`src/rtl/apb_bridge_pkg.sv`:
```
// Shared types and constants for the AHB-Lite to APB bridge.
package apb_bridge_pkg;

  localparam int NUM_SLV = 16;
  localparam int IDX_W   = 4;

  typedef enum logic [1:0] {
    HTRANS_IDLE   = 2'b00,
    HTRANS_BUSY   = 2'b01,
    HTRANS_NONSEQ = 2'b10,
    HTRANS_SEQ    = 2'b11
  } htrans_e;

  typedef enum logic {
    HRESP_OKAY  = 1'b0,
    HRESP_ERROR = 1'b1
  } hresp_e;

  typedef enum logic [2:0] {
    ST_IDLE   = 3'd0,
    ST_CAPT   = 3'd1,
    ST_SETUP  = 3'd2,
    ST_ACCESS = 3'd3,
    ST_ERR1   = 3'd4,
    ST_ERR2   = 3'd5
  } state_e;

  // NONSEQ and SEQ both have bit 1 set; IDLE and BUSY carry no data.
  function automatic logic trans_active(input logic [1:0] htrans);
    return htrans[1];
  endfunction

endpackage

```
`src/rtl/ahb2apb_bridge_if.sv`:
```
// AHB-Lite slave side and APB master side of the bridge in one bundle.
// The bridge connects through "slave"; the surrounding bus fabric
// (AHB master plus muxed APB peripherals) connects through "master".
interface ahb2apb_bridge_if #(
  parameter int PADDR_W = 16
);

  logic               HSEL;
  logic [31:0]        HADDR;
  logic [1:0]         HTRANS;
  logic               HWRITE;
  logic [31:0]        HWDATA;
  logic               HREADY;
  logic               HREADYOUT;
  logic               HRESP;
  logic [31:0]        HRDATA;

  logic [PADDR_W-1:0] PADDR;
  logic               PWRITE;
  logic [31:0]        PWDATA;
  logic [15:0]        PSEL;
  logic               PENABLE;
  logic [31:0]        PRDATA;
  logic               PREADY;
  logic               PSLVERR;

  modport slave (
    input  HSEL, HADDR, HTRANS, HWRITE, HWDATA, HREADY,
    input  PRDATA, PREADY, PSLVERR,
    output HREADYOUT, HRESP, HRDATA,
    output PADDR, PWRITE, PWDATA, PSEL, PENABLE
  );

  modport master (
    output HSEL, HADDR, HTRANS, HWRITE, HWDATA, HREADY,
    output PRDATA, PREADY, PSLVERR,
    input  HREADYOUT, HRESP, HRDATA,
    input  PADDR, PWRITE, PWDATA, PSEL, PENABLE
  );

endinterface

```
`src/rtl/apb_sel_dec.sv`:
```
// Slave index to one-hot PSEL decode with per-slot enable masking.
// An unmapped slot never produces a select; the flag lets the FSM
// answer with an AHB error instead of starting an APB cycle.
module apb_sel_dec
  import apb_bridge_pkg::*;
#(
  parameter logic [NUM_SLV-1:0] SLV_EN = '1
) (
  input  logic [IDX_W-1:0]   idx,
  input  logic               en,
  output logic [NUM_SLV-1:0] psel_onehot,
  output logic               unmapped
);

  // One-hot select, gated by the enable input and the slot mask.
  always_comb begin
    psel_onehot = '0;
    unmapped    = ~SLV_EN[idx];
    if (en && SLV_EN[idx]) begin
      psel_onehot[idx] = 1'b1;
    end
  end

endmodule

```
`src/rtl/ahb2apb_bridge.sv`:
```
// AHB-Lite slave to APB master bridge for up to 16 peripherals.
// One transfer at a time; all bus outputs come straight from flops.
//
// state  | meaning
// IDLE   | ready, OKAY; samples the next address phase
// CAPT   | AHB data phase, captures HWDATA on writes
// SETUP  | APB setup phase (PSEL set, PENABLE low)
// ACCESS | APB access phase, held until PREADY
// ERR1   | first error cycle (HRESP=1, HREADYOUT=0)
// ERR2   | second error cycle (HRESP=1, HREADYOUT=1)
module ahb2apb_bridge
  import apb_bridge_pkg::*;
#(
  parameter int                 PADDR_W = 16,
  parameter int                 DEC_LSB = 16,
  parameter logic [NUM_SLV-1:0] SLV_EN  = 16'hFFFF
) (
  input logic                PCLK,
  input logic                PRST,
  ahb2apb_bridge_if.slave    bus
);

  state_e               state, state_n;
  logic [PADDR_W-1:0]   paddr_q, paddr_n;
  logic                 pwrite_q, pwrite_n;
  logic [31:0]          pwdata_q, pwdata_n;
  logic [NUM_SLV-1:0]   psel_q, psel_n;
  logic                 penable_q, penable_n;
  logic                 hready_q, hready_n;
  logic                 hresp_q, hresp_n;
  logic [31:0]          hrdata_q, hrdata_n;
  logic [IDX_W-1:0]     idx_q, idx_n;

  logic [IDX_W-1:0]     haddr_idx;
  logic [IDX_W-1:0]     dec_idx;
  logic                 dec_en;
  logic [NUM_SLV-1:0]   dec_onehot;
  logic                 dec_unmapped;
  logic                 xfer_valid;
  logic                 unused_haddr;

  assign haddr_idx    = bus.HADDR[DEC_LSB+IDX_W-1:DEC_LSB];
  assign xfer_valid   = bus.HSEL & bus.HREADY & trans_active(bus.HTRANS);
  // IDLE checks the incoming address for a mapped slot; CAPT builds PSEL
  // from the latched index.
  assign dec_idx      = (state == ST_IDLE) ? haddr_idx : idx_q;
  assign dec_en       = (state == ST_CAPT);
  assign unused_haddr = ^bus.HADDR;

  apb_sel_dec #(.SLV_EN(SLV_EN)) u_sel_dec (
    .idx         (dec_idx),
    .en          (dec_en),
    .psel_onehot (dec_onehot),
    .unmapped    (dec_unmapped)
  );

  // State and registered bus outputs; reset abandons any transfer.
  always_ff @(posedge PCLK or posedge PRST) begin
    if (PRST) begin
      state     <= ST_IDLE;
      paddr_q   <= '0;
      pwrite_q  <= 1'b0;
      pwdata_q  <= '0;
      psel_q    <= '0;
      penable_q <= 1'b0;
      hready_q  <= 1'b1;
      hresp_q   <= HRESP_OKAY;
      hrdata_q  <= '0;
      idx_q     <= '0;
    end else begin
      state     <= state_n;
      paddr_q   <= paddr_n;
      pwrite_q  <= pwrite_n;
      pwdata_q  <= pwdata_n;
      psel_q    <= psel_n;
      penable_q <= penable_n;
      hready_q  <= hready_n;
      hresp_q   <= hresp_n;
      hrdata_q  <= hrdata_n;
      idx_q     <= idx_n;
    end
  end

  // Next state and next values of every registered output.
  always_comb begin
    state_n   = state;
    paddr_n   = paddr_q;
    pwrite_n  = pwrite_q;
    pwdata_n  = pwdata_q;
    psel_n    = psel_q;
    penable_n = penable_q;
    hrdata_n  = hrdata_q;
    idx_n     = idx_q;

    case (state)
      ST_IDLE: begin
        if (xfer_valid) begin
          paddr_n  = bus.HADDR[PADDR_W-1:0];
          pwrite_n = bus.HWRITE;
          idx_n    = haddr_idx;
          state_n  = dec_unmapped ? ST_ERR1 : ST_CAPT;
        end
      end
      ST_CAPT: begin
        if (pwrite_q) begin
          pwdata_n = bus.HWDATA;
        end
        psel_n  = dec_onehot;
        state_n = ST_SETUP;
      end
      ST_SETUP: begin
        penable_n = 1'b1;
        state_n   = ST_ACCESS;
      end
      ST_ACCESS: begin
        if (bus.PREADY) begin
          psel_n    = '0;
          penable_n = 1'b0;
          if (!pwrite_q && !bus.PSLVERR) begin
            hrdata_n = bus.PRDATA;
          end
          state_n = bus.PSLVERR ? ST_ERR1 : ST_IDLE;
        end
      end
      ST_ERR1: state_n = ST_ERR2;
      // Whatever the master presents here is its cancelled follow-up.
      ST_ERR2: state_n = ST_IDLE;
      default: state_n = ST_IDLE;
    endcase

    hready_n = (state_n == ST_IDLE) || (state_n == ST_ERR2);
    hresp_n  = (state_n == ST_ERR1) || (state_n == ST_ERR2);
  end

  assign bus.HREADYOUT = hready_q;
  assign bus.HRESP     = hresp_q;
  assign bus.HRDATA    = hrdata_q;
  assign bus.PADDR     = paddr_q;
  assign bus.PWRITE    = pwrite_q;
  assign bus.PWDATA    = pwdata_q;
  assign bus.PSEL      = psel_q;
  assign bus.PENABLE   = penable_q;

endmodule

```
`src/flat_wrapper.sv`:
```
// flat-port wrapper written by rule: the top's interface ports become plain ports
module ahb2apb_bridge_flat import apb_bridge_pkg::*;
#(
  parameter int                 PADDR_W = 16,
  parameter int                 DEC_LSB = 16,
  parameter logic [NUM_SLV-1:0] SLV_EN  = 16'hFFFF
)
  (PCLK, PRST, bus_HSEL, bus_HADDR, bus_HTRANS, bus_HWRITE, bus_HWDATA, bus_HREADY, bus_PRDATA, bus_PREADY, bus_PSLVERR, bus_HREADYOUT, bus_HRESP, bus_HRDATA, bus_PADDR, bus_PWRITE, bus_PWDATA, bus_PSEL, bus_PENABLE);
  ahb2apb_bridge_if #(.PADDR_W(PADDR_W)) bus_i ();
  input logic PCLK;
  input logic PRST;
  input wire logic [$bits(bus_i.HSEL)-1:0] bus_HSEL;
  input wire logic [$bits(bus_i.HADDR)-1:0] bus_HADDR;
  input wire logic [$bits(bus_i.HTRANS)-1:0] bus_HTRANS;
  input wire logic [$bits(bus_i.HWRITE)-1:0] bus_HWRITE;
  input wire logic [$bits(bus_i.HWDATA)-1:0] bus_HWDATA;
  input wire logic [$bits(bus_i.HREADY)-1:0] bus_HREADY;
  input wire logic [$bits(bus_i.PRDATA)-1:0] bus_PRDATA;
  input wire logic [$bits(bus_i.PREADY)-1:0] bus_PREADY;
  input wire logic [$bits(bus_i.PSLVERR)-1:0] bus_PSLVERR;
  output wire logic [$bits(bus_i.HREADYOUT)-1:0] bus_HREADYOUT;
  output wire logic [$bits(bus_i.HRESP)-1:0] bus_HRESP;
  output wire logic [$bits(bus_i.HRDATA)-1:0] bus_HRDATA;
  output wire logic [$bits(bus_i.PADDR)-1:0] bus_PADDR;
  output wire logic [$bits(bus_i.PWRITE)-1:0] bus_PWRITE;
  output wire logic [$bits(bus_i.PWDATA)-1:0] bus_PWDATA;
  output wire logic [$bits(bus_i.PSEL)-1:0] bus_PSEL;
  output wire logic [$bits(bus_i.PENABLE)-1:0] bus_PENABLE;
  assign bus_i.HSEL = bus_HSEL;
  assign bus_i.HADDR = bus_HADDR;
  assign bus_i.HTRANS = bus_HTRANS;
  assign bus_i.HWRITE = bus_HWRITE;
  assign bus_i.HWDATA = bus_HWDATA;
  assign bus_i.HREADY = bus_HREADY;
  assign bus_i.PRDATA = bus_PRDATA;
  assign bus_i.PREADY = bus_PREADY;
  assign bus_i.PSLVERR = bus_PSLVERR;
  assign bus_HREADYOUT = bus_i.HREADYOUT;
  assign bus_HRESP = bus_i.HRESP;
  assign bus_HRDATA = bus_i.HRDATA;
  assign bus_PADDR = bus_i.PADDR;
  assign bus_PWRITE = bus_i.PWRITE;
  assign bus_PWDATA = bus_i.PWDATA;
  assign bus_PSEL = bus_i.PSEL;
  assign bus_PENABLE = bus_i.PENABLE;
  ahb2apb_bridge #(.PADDR_W(PADDR_W), .DEC_LSB(DEC_LSB), .SLV_EN(SLV_EN)) u_core (.PCLK(PCLK), .PRST(PRST), .bus(bus_i));
endmodule
```
`config.mk`:
```
export PLATFORM = ihp-sg13g2
export DESIGN_NAME = ahb2apb_bridge_flat
export DESIGN_NICKNAME = d
export VERILOG_FILES = /design/src/rtl/apb_bridge_pkg.sv /design/src/rtl/ahb2apb_bridge_if.sv /design/src/rtl/apb_sel_dec.sv /design/src/rtl/ahb2apb_bridge.sv /design/src/flat_wrapper.sv
export SDC_FILE = /design/constraint.sdc
export NUM_CORES = 1
export LEC_CHECK = 0
export ABC_CLOCK_PERIOD_IN_PS = 2600
export BUFFER_PORTS_ARGS = -buffer_cell sg13g2_buf_2
export CORE_MARGIN = 35
export CORE_UTILIZATION = 43
export DETAILED_ROUTE_END_ITERATION = 12
export PLACE_DENSITY = 0.75
export SLEW_MARGIN = 20
export SYNTH_ARGS = -nofsm -noshare
export SYNTH_HDL_FRONTEND = slang
export SYNTH_SLANG_ARGS = --single-unit
```
`constraint.sdc`:
```
create_clock -name PCLK -period 2.6 [get_ports PCLK]
set_input_delay 0.78 -clock PCLK [delete_from_list [all_inputs] [get_ports PCLK]]
set_output_delay 0.78 -clock PCLK [all_outputs]
set_load 0.02 [all_outputs]
```
Word-level counts from Yosys, hierarchy flattened
Memory sizes are Yosys's and may differ from the RTL's.
Cells that the tools add are included.

storage, ports and cells
  word-level logic and storage cells = 52
  memory bits (read-only) = 16
  register bits after elaboration = 107
  input bits = 105
  memories = 1
  output and inout port bits = 100

memories
  name              words  width  rd ports  clocked after memory_dff  write ports  RTL line           text
  (name not given)  16     1      1         0                         0            apb_sel_dec.sv:19  if (en && SLV_EN[idx]) begin

cells by class
  order comparisons = 2
  reductions and logical operators = 16
  equal/unequal tests = 7
  bitwise logic cells = 2
  multiplexer cells = 14

operator list
  operator                                             count
  two-way mux 16 bit                                   2
  one-hot mux 16 bit (2 select lines)                  1
  one-hot mux 3 bit (5 select lines)                   1
  two-way mux 3 bit                                    4
  == test 3 bit, second input constant                 3
  AND reduction 2 bit                                  4
  == test 3 x 2 -> 1 bit, second input constant        2
  zero test 3 bit                                      2
  < comparator 4 x 5 -> 1 bit, second input constant   1
  demux 1 bit (select 4 bit)                           1
  >= comparator 4 x 1 -> 1 bit, second input constant  1
  two-way mux 4 bit                                    1
  nonzero test 2 bit                                   2
  == test 3 x 1 -> 1 bit, second input constant        1
  logical AND 1 bit                                    3
  two-way mux 1 bit                                    3
  AND reduction 3 bit                                  1
  bitwise AND 1 bit                                    2
  zero test 1 bit                                      2
  logical OR 1 bit                                     2
  != test 2 bit, second input constant                 1
  one-hot mux 1 bit (2 select lines)                   1

Logic depth before layout (Yosys ltp)
Gate-level depths: netlist (run 1).

  depth after elaboration = 9
  gate-level depth with buffers = 7
  mapped depth without buffers = 3

By module
A second synthesis (run 1) with hierarchy kept.

unflattened totals
  cells, all modules = 315
  area total of the unflattened synthesis = 8046.8 sq um

by module, submodules not included
  module          cells an instance  sequential area each (sq um)  times used  area each (sq um)
  ahb2apb_bridge  290                5192.8                        1           7818.2
  apb_sel_dec     25                 0.0                           1           228.6

Least setup slack after synthesis (run 1)
OpenSTA, ideal clock, no wires.

  path type = input to register
  from = input bus_HTRANS[1]
  to = register u_core.pwrite_q, in the netlist u_core.bus.PWRITE
  buffers on the path = 1
  arrival time = 1.427 ns
  required time = 2.478 ns
  cell stages on the path = 4
  library setup time = 0.122 ns
  slack = 1.051 ns
  cells stage by stage = nand3_1 nor4_2 buf_2 mux2_1

on the way
  longest elaborated chain between the ends = 2

ends and longest elaborated chain
  item                           RTL line              text
  from (decl)                    flat_wrapper.sv:14    input wire logic [$bits(bus_i.HTRANS)-1:0] bus_HTRANS;
  bitwise AND 1 bit              ahb2apb_bridge.sv:43  assign xfer_valid = bus.HSEL & bus.HREADY & trans_active(bus.HTRANS);
  AND reduction 2 bit (no line)  n/a
  to (signal assigned)           ahb2apb_bridge.sv:73  pwrite_q <= pwrite_n;
  to (decl)                      ahb2apb_bridge.sv:25  logic pwrite_q, pwrite_n;

No other way between the ends.
A chain may end at the register's enable or synchronous reset.

Final worst setup path (run 1)
  from = register u_core.hresp_q, in the netlist u_core.bus.HRESP
  to = output bus_HRESP

RTL lines
  item                    RTL line              text
  from (decl)             ahb2apb_bridge.sv:30  logic hresp_q, hresp_n;
  from (signal assigned)  ahb2apb_bridge.sv:78  hresp_q <= hresp_n;
  to (decl)               flat_wrapper.sv:22    output wire logic [$bits(bus_i.HRESP)-1:0] bus_HRESP;

No word-level cell between the ends.

==> qor.txt, run 1 <==
Via count: 2936
FF/Latch Area: 5190 sq um
Total gr overflow: 0
Final #Nets: 619
DRT Metal2 WL: 10300 um
Global-route usage over all layers: 6.02%
Die Span X: 204 um
Pre-antenna DRT Iters: 4
VDD IR-drop max: 4.98 mV
Pre-CTS setup slack: 664 ps
Die height: 204 um
Multi-input gate area: 2260 sq um
Hold Violations, Final: 0
Design Area, Final: 9910 sq um
Post-DRT Antenna Nets: 0
Post-route minimum period: 1660 ps
End point of the worst hold path: u_core.bus.PSEL[4]
Length of routed Metal3 wiring: 9080 um
Post-cts resize count: 0
Worst Hold Depth: 2
Initial Util: 45.1%
HP Start: u_core.bus.PSEL[4]
CP Capture Type: primary output
Actual slew at the worst max-slew pin: 365 ps
Post-synth top area cell: dfrbpq_1
Top cells by area, synth: dfrbpq_1, mux2_1, o21ai_1, buf_16, buf_4
Final WL: 19500 um
DRC Markers: 0
R2R setup slack: 1000 ps
Switching share of power: 26.3%
Synth cell count leaders: dfrbpq_1, mux2_1, o21ai_1
Routed wl Metal4: 65 um
Tightest Hold Check Type: reg -> reg
Setup TNS Final: 0 ps
Tap Cells: 0
Vias/cell: 5.67
Starting DRT DRC Count: 110
Synth Warn #: 1
Pleak: 530 nW
Clk sinks: 106
Worst path required time: 1820 ps
TritonCTS clock tree: done
Failing checks: fanout limit
Diode count: 0
Global-route wire length before repair: 27000 um
Clock network fraction of design power: 13.8%
Vias in the first global route: 3310
Die area: 41800 sq um
CP Class: reg -> out
Reg2Reg Depth: 5
Worst Slack Setup Final: 945 ps
Worst-path fanout max: 8
Fill cell count: 874
Pwr dens: 624 nW/um^2
Final Wtd Congestion: 0.591
R2R Path End: u_core.bus.PWDATA[13]
Flops & latches, synth: 106
Final Skew: 2.55 ps
Synth Area per Inst: 27.5 sq um
Root buf cell: buf_4
Post-DP HPWL: 16500 um
Yosys top cell area share: 66.9%
Initial antenna violation count: 0
Per-cell routed wire length: 37.6 um
# port buffers: 191
Mapped Nets: 387
Unrepaired setup endpoints after global routing: false
Worst Setup SP: u_core.bus.HRESP
Max Slew Vio Count: 0
Worst setup SP type: flop
Most frequent cell after synthesis: dfrbpq_1
CP arrival: 880 ps
Largest net degree at the start of global routing: 17
Post-Syn Area: 7760 sq um
Ys flop type: dfrbpq_1
Placed inst area: 9480 sq um
P_int: 4.56 mW
Placement row count: 34
Fmax: 0.604 GHz
Sequential area share after synthesis: 66.9%
Gate power share: 29.8%
Post-CTS setup buffer count: 0
Worst-Skew Late Latency: 330 ps
Synth-to-layout area growth: 27.7%
Core ar.: 17200 sq um
Share of cells above drive strength 1: 40.7%
Cells after Synth: 282
CTS max path bufs: 2
Worst slew margin: 85.4%
Final setup viols: 0
Total of max-cap violations: 0
CTS buffer count: 17
Worst r2r src: u_core.state[0]
Tcrit/Tclk final: 63.7%
Net switching power: 1.63 mW
Status: finished, violations left
Clock Pin Slew Worst Setup and Hold Paths: 40 ps
Sequential share of power: 56.4%
Pins over their fanout limit: 1
Ports: 205
CTS H-tree lvls: 4
Hold-fix buffer count after cts: 0
Post-synth cell types: 22
==> state kept, by name, summed over array words and instances (netlist names) <==
register and count:
u_core.bus.HREADYOUT 1, u_core.bus.PADDR 16, u_core.state 2, u_core.bus.PWDATA 32
u_core.bus.PWRITE 1, u_core.bus.PSEL 16, u_core.idx_q 4, u_core.bus.HRDATA 32
u_core.bus.PENABLE 1, u_core.bus.HRESP 1
==> metrics by stage <==
stage | instances | power [mW] | util [%] | hold slack (ps)
2_1_floorplan | 282 | 4.57 | - | 318
3_3_place_gp | 495 | 5.35 | 55.1 | 282
3_5_place_dp | 495 | 5.40 | 55.1 | 286
4_1_cts | 518 | 6.26 | 57.6 | 298
5_1_grt | 518 | 6.47 | 57.6 | 317
6_report | 518 | 6.19 | 57.6 | 293
==> layout by cell type, fill, tap and decap left out, types with 2 or more instances in the layout <==
| cell | n |
|---|---|
| and3_1 | 2 |
| or2_1 | 2 |
| buf_2 | 192 |
| nor2b_1 | 3 |
| dfrbpq_1 | 106 |
| nor3_1 | 2 |
| nand2b_1 | 7 |
| o21ai_1 | 33 |
| nand2_1 | 7 |
| mux2_1 | 89 |
| buf_1 | 36 |
| inv_1 | 9 |
| or4_1 | 3 |
| nand4_1 | 3 |
| nor2_1 | 2 |
| buf_8 | 16 |
==> power by group through the flow <==
stage	Clock [mW]	Sequential, mW	Combinational (mW)
floorplan	0	3.85	0.713
global placement	0	3.50	1.86
detailed placement	0	3.51	1.88
CTS	0.881	3.50	1.88
global route	0.931	3.55	1.99
finish	0.856	3.49	1.84
==> metal layers <==
layer	up-vias	global-route usage, %	share of wire (%)
Metal1	1560	-	-
Metal2	1360	14.0	53
Metal3	16	10.4	47
Metal4	0	0	0.33
Metal5	-	0	0
==> worst max-delay path by stage <==
| stage | to |
|---|---|
| finish | bus_HRESP |
| global route | bus_HRESP |
| CTS | bus_HRESP |
| detailed placement | u_core.bus.PADDR[7] |
| global placement | u_core.bus.PADDR[13] |
| floorplan | u_core.bus.HRDATA[0] |
==> worst max-delay path, stage by stage, from the launching register on <==
cell and delay, ps:
dfrbpq_1 210, buf_1 170, buf_2 160
==> final cells by class <==
class	count	area share, %
sequential	106	52.4
multi-input combinational	157	22.9
timing repair buffer	228	20.2
clock buffer	17	3.96
clock inverter	6	0.330
inverter	4	0.238
==> cell families (layout without fill, tap and decap cells) <==
logic type | count (synthesis) | after routing | synth area share (%)
simple gates | 33 | 33 | 4.18
mux | 89 | 89 | 20.8
flops | 106 | 106 | 66.9
buf+inv | 19 | 255 | 3.93
compound gates | 35 | 35 | 4.18
(Power assumes the default switching activity.)
==> run 2, diff against run 1 <==
--- a/config.mk
+++ b/config.mk
@@ -5,12 +5,12 @@
 export SDC_FILE = /design/constraint.sdc
 export NUM_CORES = 1
 export LEC_CHECK = 0
-export ABC_CLOCK_PERIOD_IN_PS = 2600
+export ABC_CLOCK_PERIOD_IN_PS = 1530
 export BUFFER_PORTS_ARGS = -buffer_cell sg13g2_buf_2
 export CORE_MARGIN = 35
-export CORE_UTILIZATION = 43
+export CORE_UTILIZATION = 48
 export DETAILED_ROUTE_END_ITERATION = 12
-export PLACE_DENSITY = 0.75
+export PLACE_DENSITY = 0.79
 export SLEW_MARGIN = 20
 export SYNTH_ARGS = -nofsm -noshare
 export SYNTH_HDL_FRONTEND = slang
==> constraint.sdc (replaced) <==
create_clock -name PCLK -period 1.53 [get_ports PCLK]
set_input_delay 0.459 -clock PCLK [delete_from_list [all_inputs] [get_ports PCLK]]
set_output_delay 0.459 -clock PCLK [all_outputs]
set_load 0.02 [all_outputs]
==> run 2 against run 1 <==
Compared with the run above: the run still ends with fanout limit unresolved; clock-buffer cell count stayed put; global-route usage is 0.42 points higher; utilization is 7.4 points higher; final cell count is 0.58% higher; hold slack worse by 1.3 ps; register-to-register slack worse by 840 ps.
==> qor.txt, run 2 (synthesized netlist as in run 1, its figures left out) <==
Post-CTS setup buffer count: 0
TritonCTS clock tree: done
CTS buffer count: 17
Actual slew at the worst max-slew pin: 359 ps
Worst path required time: 1740 ps
# port buffers: 191
Total gr overflow: 0
Setup TNS Final: 0 ps
Post-cts resize count: 0
Worst path bufs/invs: 1
Tightest Hold Check Type: reg -> reg
Cell Chain, Critical Path: nor2b_1 > and3_1 > buf_1 > mux2_1
Diode count: 0
Worst setup SP type: flop
Max Slew Vio Count: 0
CTS max path bufs: 2
Setup crit end: u_core.bus.PWDATA[15]
Pwr dens: 1060 nW/um^2
Via count: 2984
Number of cells on the critical path: 4
Fill cell count: 706
Failing checks: fanout limit
Initial antenna violation count: 0
R2R setup slack: 160 ps
Worst slew margin: 85.7%
Largest net degree at the start of global routing: 17
Post-DRT Antenna Nets: 0
Final #Nets: 622
Initial Util: 50.6%
Tap Cells: 0
Clk sinks: 106
Hold Violations, Final: 0
Global-route usage over all layers: 6.44%
Die area: 38900 sq um
Unrepaired setup endpoints after global routing: false
CP Class: reg -> reg
Vias/cell: 5.73
Status: finished, violations left
Global-route wire length before repair: 26800 um
Reg2Reg Depth: 4
Final WL: 19400 um
Tcrit/Tclk final: 89.3%
Root buf cell: buf_4
Pins over their fanout limit: 1
Post-DP HPWL: 16500 um
Final Wtd Congestion: 0.585
Final setup viols: 0
Critical-path cell with the highest stage delay: and3_1
DRC Markers: 0
Pleak: 416 nW
Core ar.: 15300 sq um
R2R Path End: u_core.bus.PWDATA[15]
Ports: 205
Vias in the first global route: 3249
CP Capture Type: flop
Worst-path fanout max: 8
VDD IR-drop max: 16.9 mV
Per-cell routed wire length: 37.3 um
Fmax: 0.732 GHz
CP arrival: 1580 ps
Die Span X: 197 um
Most common cell after layout, fill and taps aside: buf_2
Worst r2r src: u_core.state[0]
Hold-fix buffer count after cts: 0
Placement row count: 32
CP top delay family: simple AND/OR/NAND/NOR gates
Post-route minimum period: 1370 ps
Synth-to-layout area growth: 28.3%
Final Skew: 4.47 ps
Commonest non-fill, non-tap cells in the layout: buf_2, dfrbpq_1, mux2_1
Share of cells above drive strength 1: 41.8%
Starting DRT DRC Count: 84
Total of max-cap violations: 0
Crit-path max cell delay: 290 ps
Worst-Skew Late Latency: 330 ps
Die height: 197 um
Pre-antenna DRT Iters: 4
CTS H-tree lvls: 4
Worst Setup SP: u_core.state[0]
Clock Pin Slew Worst Setup and Hold Paths: 40 ps
Total power: 10.5 mW
[run 2: changes by cell type in the layout (fill, tap and decap cells not counted), sizes merged]
| cell | change |
|---|---|
| buf | +3 |
[run 2: power breakdown]
group          total [mW]  switching [mW]  internal (mW)
Sequential           5.94           0.451           5.48
Combinational        3.15            1.69           1.47
Clock                1.44           0.640          0.800
[run 2: worst min path at each step]
stage	from	end	slack (ps)	cells after the start
2_1_floorplan	u_core.idx_q[0]	u_core.idx_q[0]	320	1
3_3_place_gp	u_core.bus.PSEL[10]	u_core.bus.PSEL[10]	280	2
3_5_place_dp	u_core.bus.PSEL[7]	u_core.bus.PSEL[7]	280	2
4_1_cts	bus_HWDATA[10]	u_core.bus.PWDATA[10]	290	2
5_1_grt	bus_HWDATA[7]	u_core.bus.PWDATA[7]	280	2
6_report	u_core.bus.PSEL[7]	u_core.bus.PSEL[7]	290	2
[run 2: through the flow]
stage	setup WS (ps)	utilization (%)	hold WS (ps)	instance area, sq um	std cells
floorplan	302	-	318	7770	282
global placement	145	62.2	281	9540	498
detailed placement	121	62.2	284	9540	498
CTS	148	65.0	294	9960	521
global route	49.7	65.0	279	9960	521
finish	163	65.0	291	9960	521
[run 2: layout make-up]
class,instances,area [sq um],share of cell area [%]
Inverter,4,27.2,0.273
Clock inverter,6,32.7,0.328
Timing Repair Buffer,231,2050,20.6
Multi-Input combinational cell,157,2260,22.7
Clock buffer,17,392,3.93
Sequential cell,106,5190,52.1
[run 2: worst reg2reg max path: cells and delay by family, from the launching register on]
kind          cells  stage delay [ps]
simple gates      2              500
flops             1              270
buf+inv           1              260
mux               1              220
[run 2: routing by layer]
| metal | part of all wire [%] | vias up | GRT usage [%] | wire length (um) |
|---|---|---|---|---|
| Metal5 | 0.072 | - | 0 | 14 |
| Metal4 | 0.29 | 2 | 0 | 56 |
| Metal3 | 47 | 29 | 10.8 | 9130 |
| Metal2 | 53 | 1386 | 15.4 | 10200 |
| Metal1 | - | 1567 | - | - |
==> run 3, diff against run 2 <==
--- a/config.mk
+++ b/config.mk
@@ -10,8 +10,8 @@
 export CORE_MARGIN = 35
 export CORE_UTILIZATION = 48
 export DETAILED_ROUTE_END_ITERATION = 12
+export MAX_ROUTING_LAYER = Metal4
 export PLACE_DENSITY = 0.79
-export SLEW_MARGIN = 20
 export SYNTH_ARGS = -nofsm -noshare
 export SYNTH_HDL_FRONTEND = slang
 export SYNTH_SLANG_ARGS = --single-unit
==> run 3 against run 2 <==
Compared with the run above: the run still ends with fanout limit unresolved; global-route usage up 2.5 points; via count down 0.57%; critical endpoint unchanged; sequential power about the same; hold slack about the same; power about the same; clock skew up 0.88 ps; wire length about the same; largest cell class unchanged; combinational power about the same; die area unchanged; fmax down 0.42%.
==> qor.txt, run 3 (synthesized netlist as in run 1, its figures left out) <==
Tightest Hold Check Type: reg -> reg
Per-cell routed wire length: 37.2 um
Synth-to-layout area growth: 28.3%
Cell Chain, Critical Path: nor2b_1 > and3_1 > buf_1 > mux2_1
Hold-fix buffer count after cts: 0
Vias in the first global route: 3252
Pre-CTS setup slack: 121 ps
CTS max path bufs: 2
Setup TNS Final: 0 ps
DRC Markers: 0
Core ar.: 15300 sq um
Pins over their fanout limit: 1
CP Class: reg -> reg
Hold Violations, Final: 0
Diode count: 0
Post-DP HPWL: 16500 um
Largest net degree at the start of global routing: 17
Commonest non-fill, non-tap cells in the layout: buf_2, dfrbpq_1, mux2_1
Final Wtd Congestion: 0.733
Worst setup SP type: flop
Tap Cells: 0
Post-DRT Antenna Nets: 0
Worst-path fanout max: 8
Clk sinks: 106
Die Span X: 197 um
Clock Pin Slew Worst Setup and Hold Paths: 40 ps
Ports: 205
Pre-antenna DRT Iters: 4
Global-route usage over all layers: 8.91%
Initial antenna violation count: 0
CP Capture Type: flop
Unrepaired setup endpoints after global routing: false
Actual slew at the worst max-slew pin: 359 ps
Final WL: 19400 um
Via count: 2967
Max Slew Vio Count: 0
Die area: 38900 sq um
Worst-Skew Late Latency: 340 ps
Worst path bufs/invs: 1
# port buffers: 191
VDD IR-drop max: 16.8 mV
Total gr overflow: 0
Post-cts resize count: 0
Final Skew: 5.35 ps
Final setup viols: 0
Worst Slack Setup Final: 158 ps
Final #Nets: 622
Post-CTS setup buffer count: 0
Total of max-cap violations: 0
Fill cell count: 706
Status: finished, violations left
Most common cell after layout, fill and taps aside: buf_2
Global-route wire length before repair: 27000 um
Starting DRT DRC Count: 70
Design Area, Final: 9960 sq um
CP top delay family: simple AND/OR/NAND/NOR gates
Worst path required time: 1750 ps
Placed inst area: 9540 sq um
Initial Util: 50.6%
TritonCTS clock tree: done
Placement row count: 32
CTS H-tree lvls: 4
Crit-path max cell delay: 290 ps
Total power: 10.5 mW
Fmax: 0.729 GHz
Pleak: 416 nW
Share of cells above drive strength 1: 41.8%
Critical-path cell with the highest stage delay: and3_1
Tcrit/Tclk final: 89.7%
Root buf cell: buf_4
Pwr dens: 1060 nW/um^2
Worst slew margin: 85.7%
Hold Slack: 291 ps
Failing checks: fanout limit
CP arrival: 1590 ps
Post-route minimum period: 1370 ps
Die height: 197 um
CTS buffer count: 17
Vias/cell: 5.69
## run 3: cell counts in the layout (fill, tap and decap cells not counted)
No cell type changed its count.
## run 3: metal layers
layer	routed length (um)	vias up	global-route usage (%)	part of all wire [%]
Metal3	9110	23	10.8	47
Metal5	0	-	-	0
Metal1	-	1564	-	-
Metal4	61	0	0	0.31
Metal2	10200	1380	15.5	53
## run 3: final timing paths
check	startpoint	endpoint	slack, ps	cells past startpoint
max	u_core.state[0]	u_core.bus.PWDATA[15]	160	4
min	u_core.bus.PSEL[7]	u_core.bus.PSEL[7]	290	2
max reg2reg	u_core.state[0]	u_core.bus.PWDATA[15]	160	4
min reg2reg	u_core.bus.PSEL[7]	u_core.bus.PSEL[7]	290	2
max in group asynchronous	PRST	u_core.bus.PWDATA[18]	690	4
min in group asynchronous	PRST	u_core.bus.PWDATA[24]	340	2
## run 3: tightest hold or removal path: stages, from the launching register on
cell      delay [ps]
dfrbpq_1         180
o21ai_1           40
o21ai_1           40
## run 3: final cells by class
| cell class | instances | area [sq um] | area share, % |
|---|---|---|---|
| clock buffer | 17 | 392 | 3.93 |
| clock inverter | 6 | 32.7 | 0.328 |
| inverter | 4 | 27.2 | 0.273 |
| multi-input combinational | 157 | 2260 | 22.7 |
| sequential | 106 | 5190 | 52.1 |
| timing repair buffer | 231 | 2050 | 20.6 |
## run 3: stage by stage
stage                     instances  util [%]
after floorplan                 282         -
after global placement          498      62.2
after detailed placement        498      62.2
after CTS                       521      65.0
after global routing            521      65.0
final                           521      65.0
## run 3: report_power, final
part | internal [mW] | switching, mW
Combinational | 1.47 | 1.69
Sequential | 5.48 | 0.450
Clock | 0.801 | 0.641
Total | 7.75 | 2.78
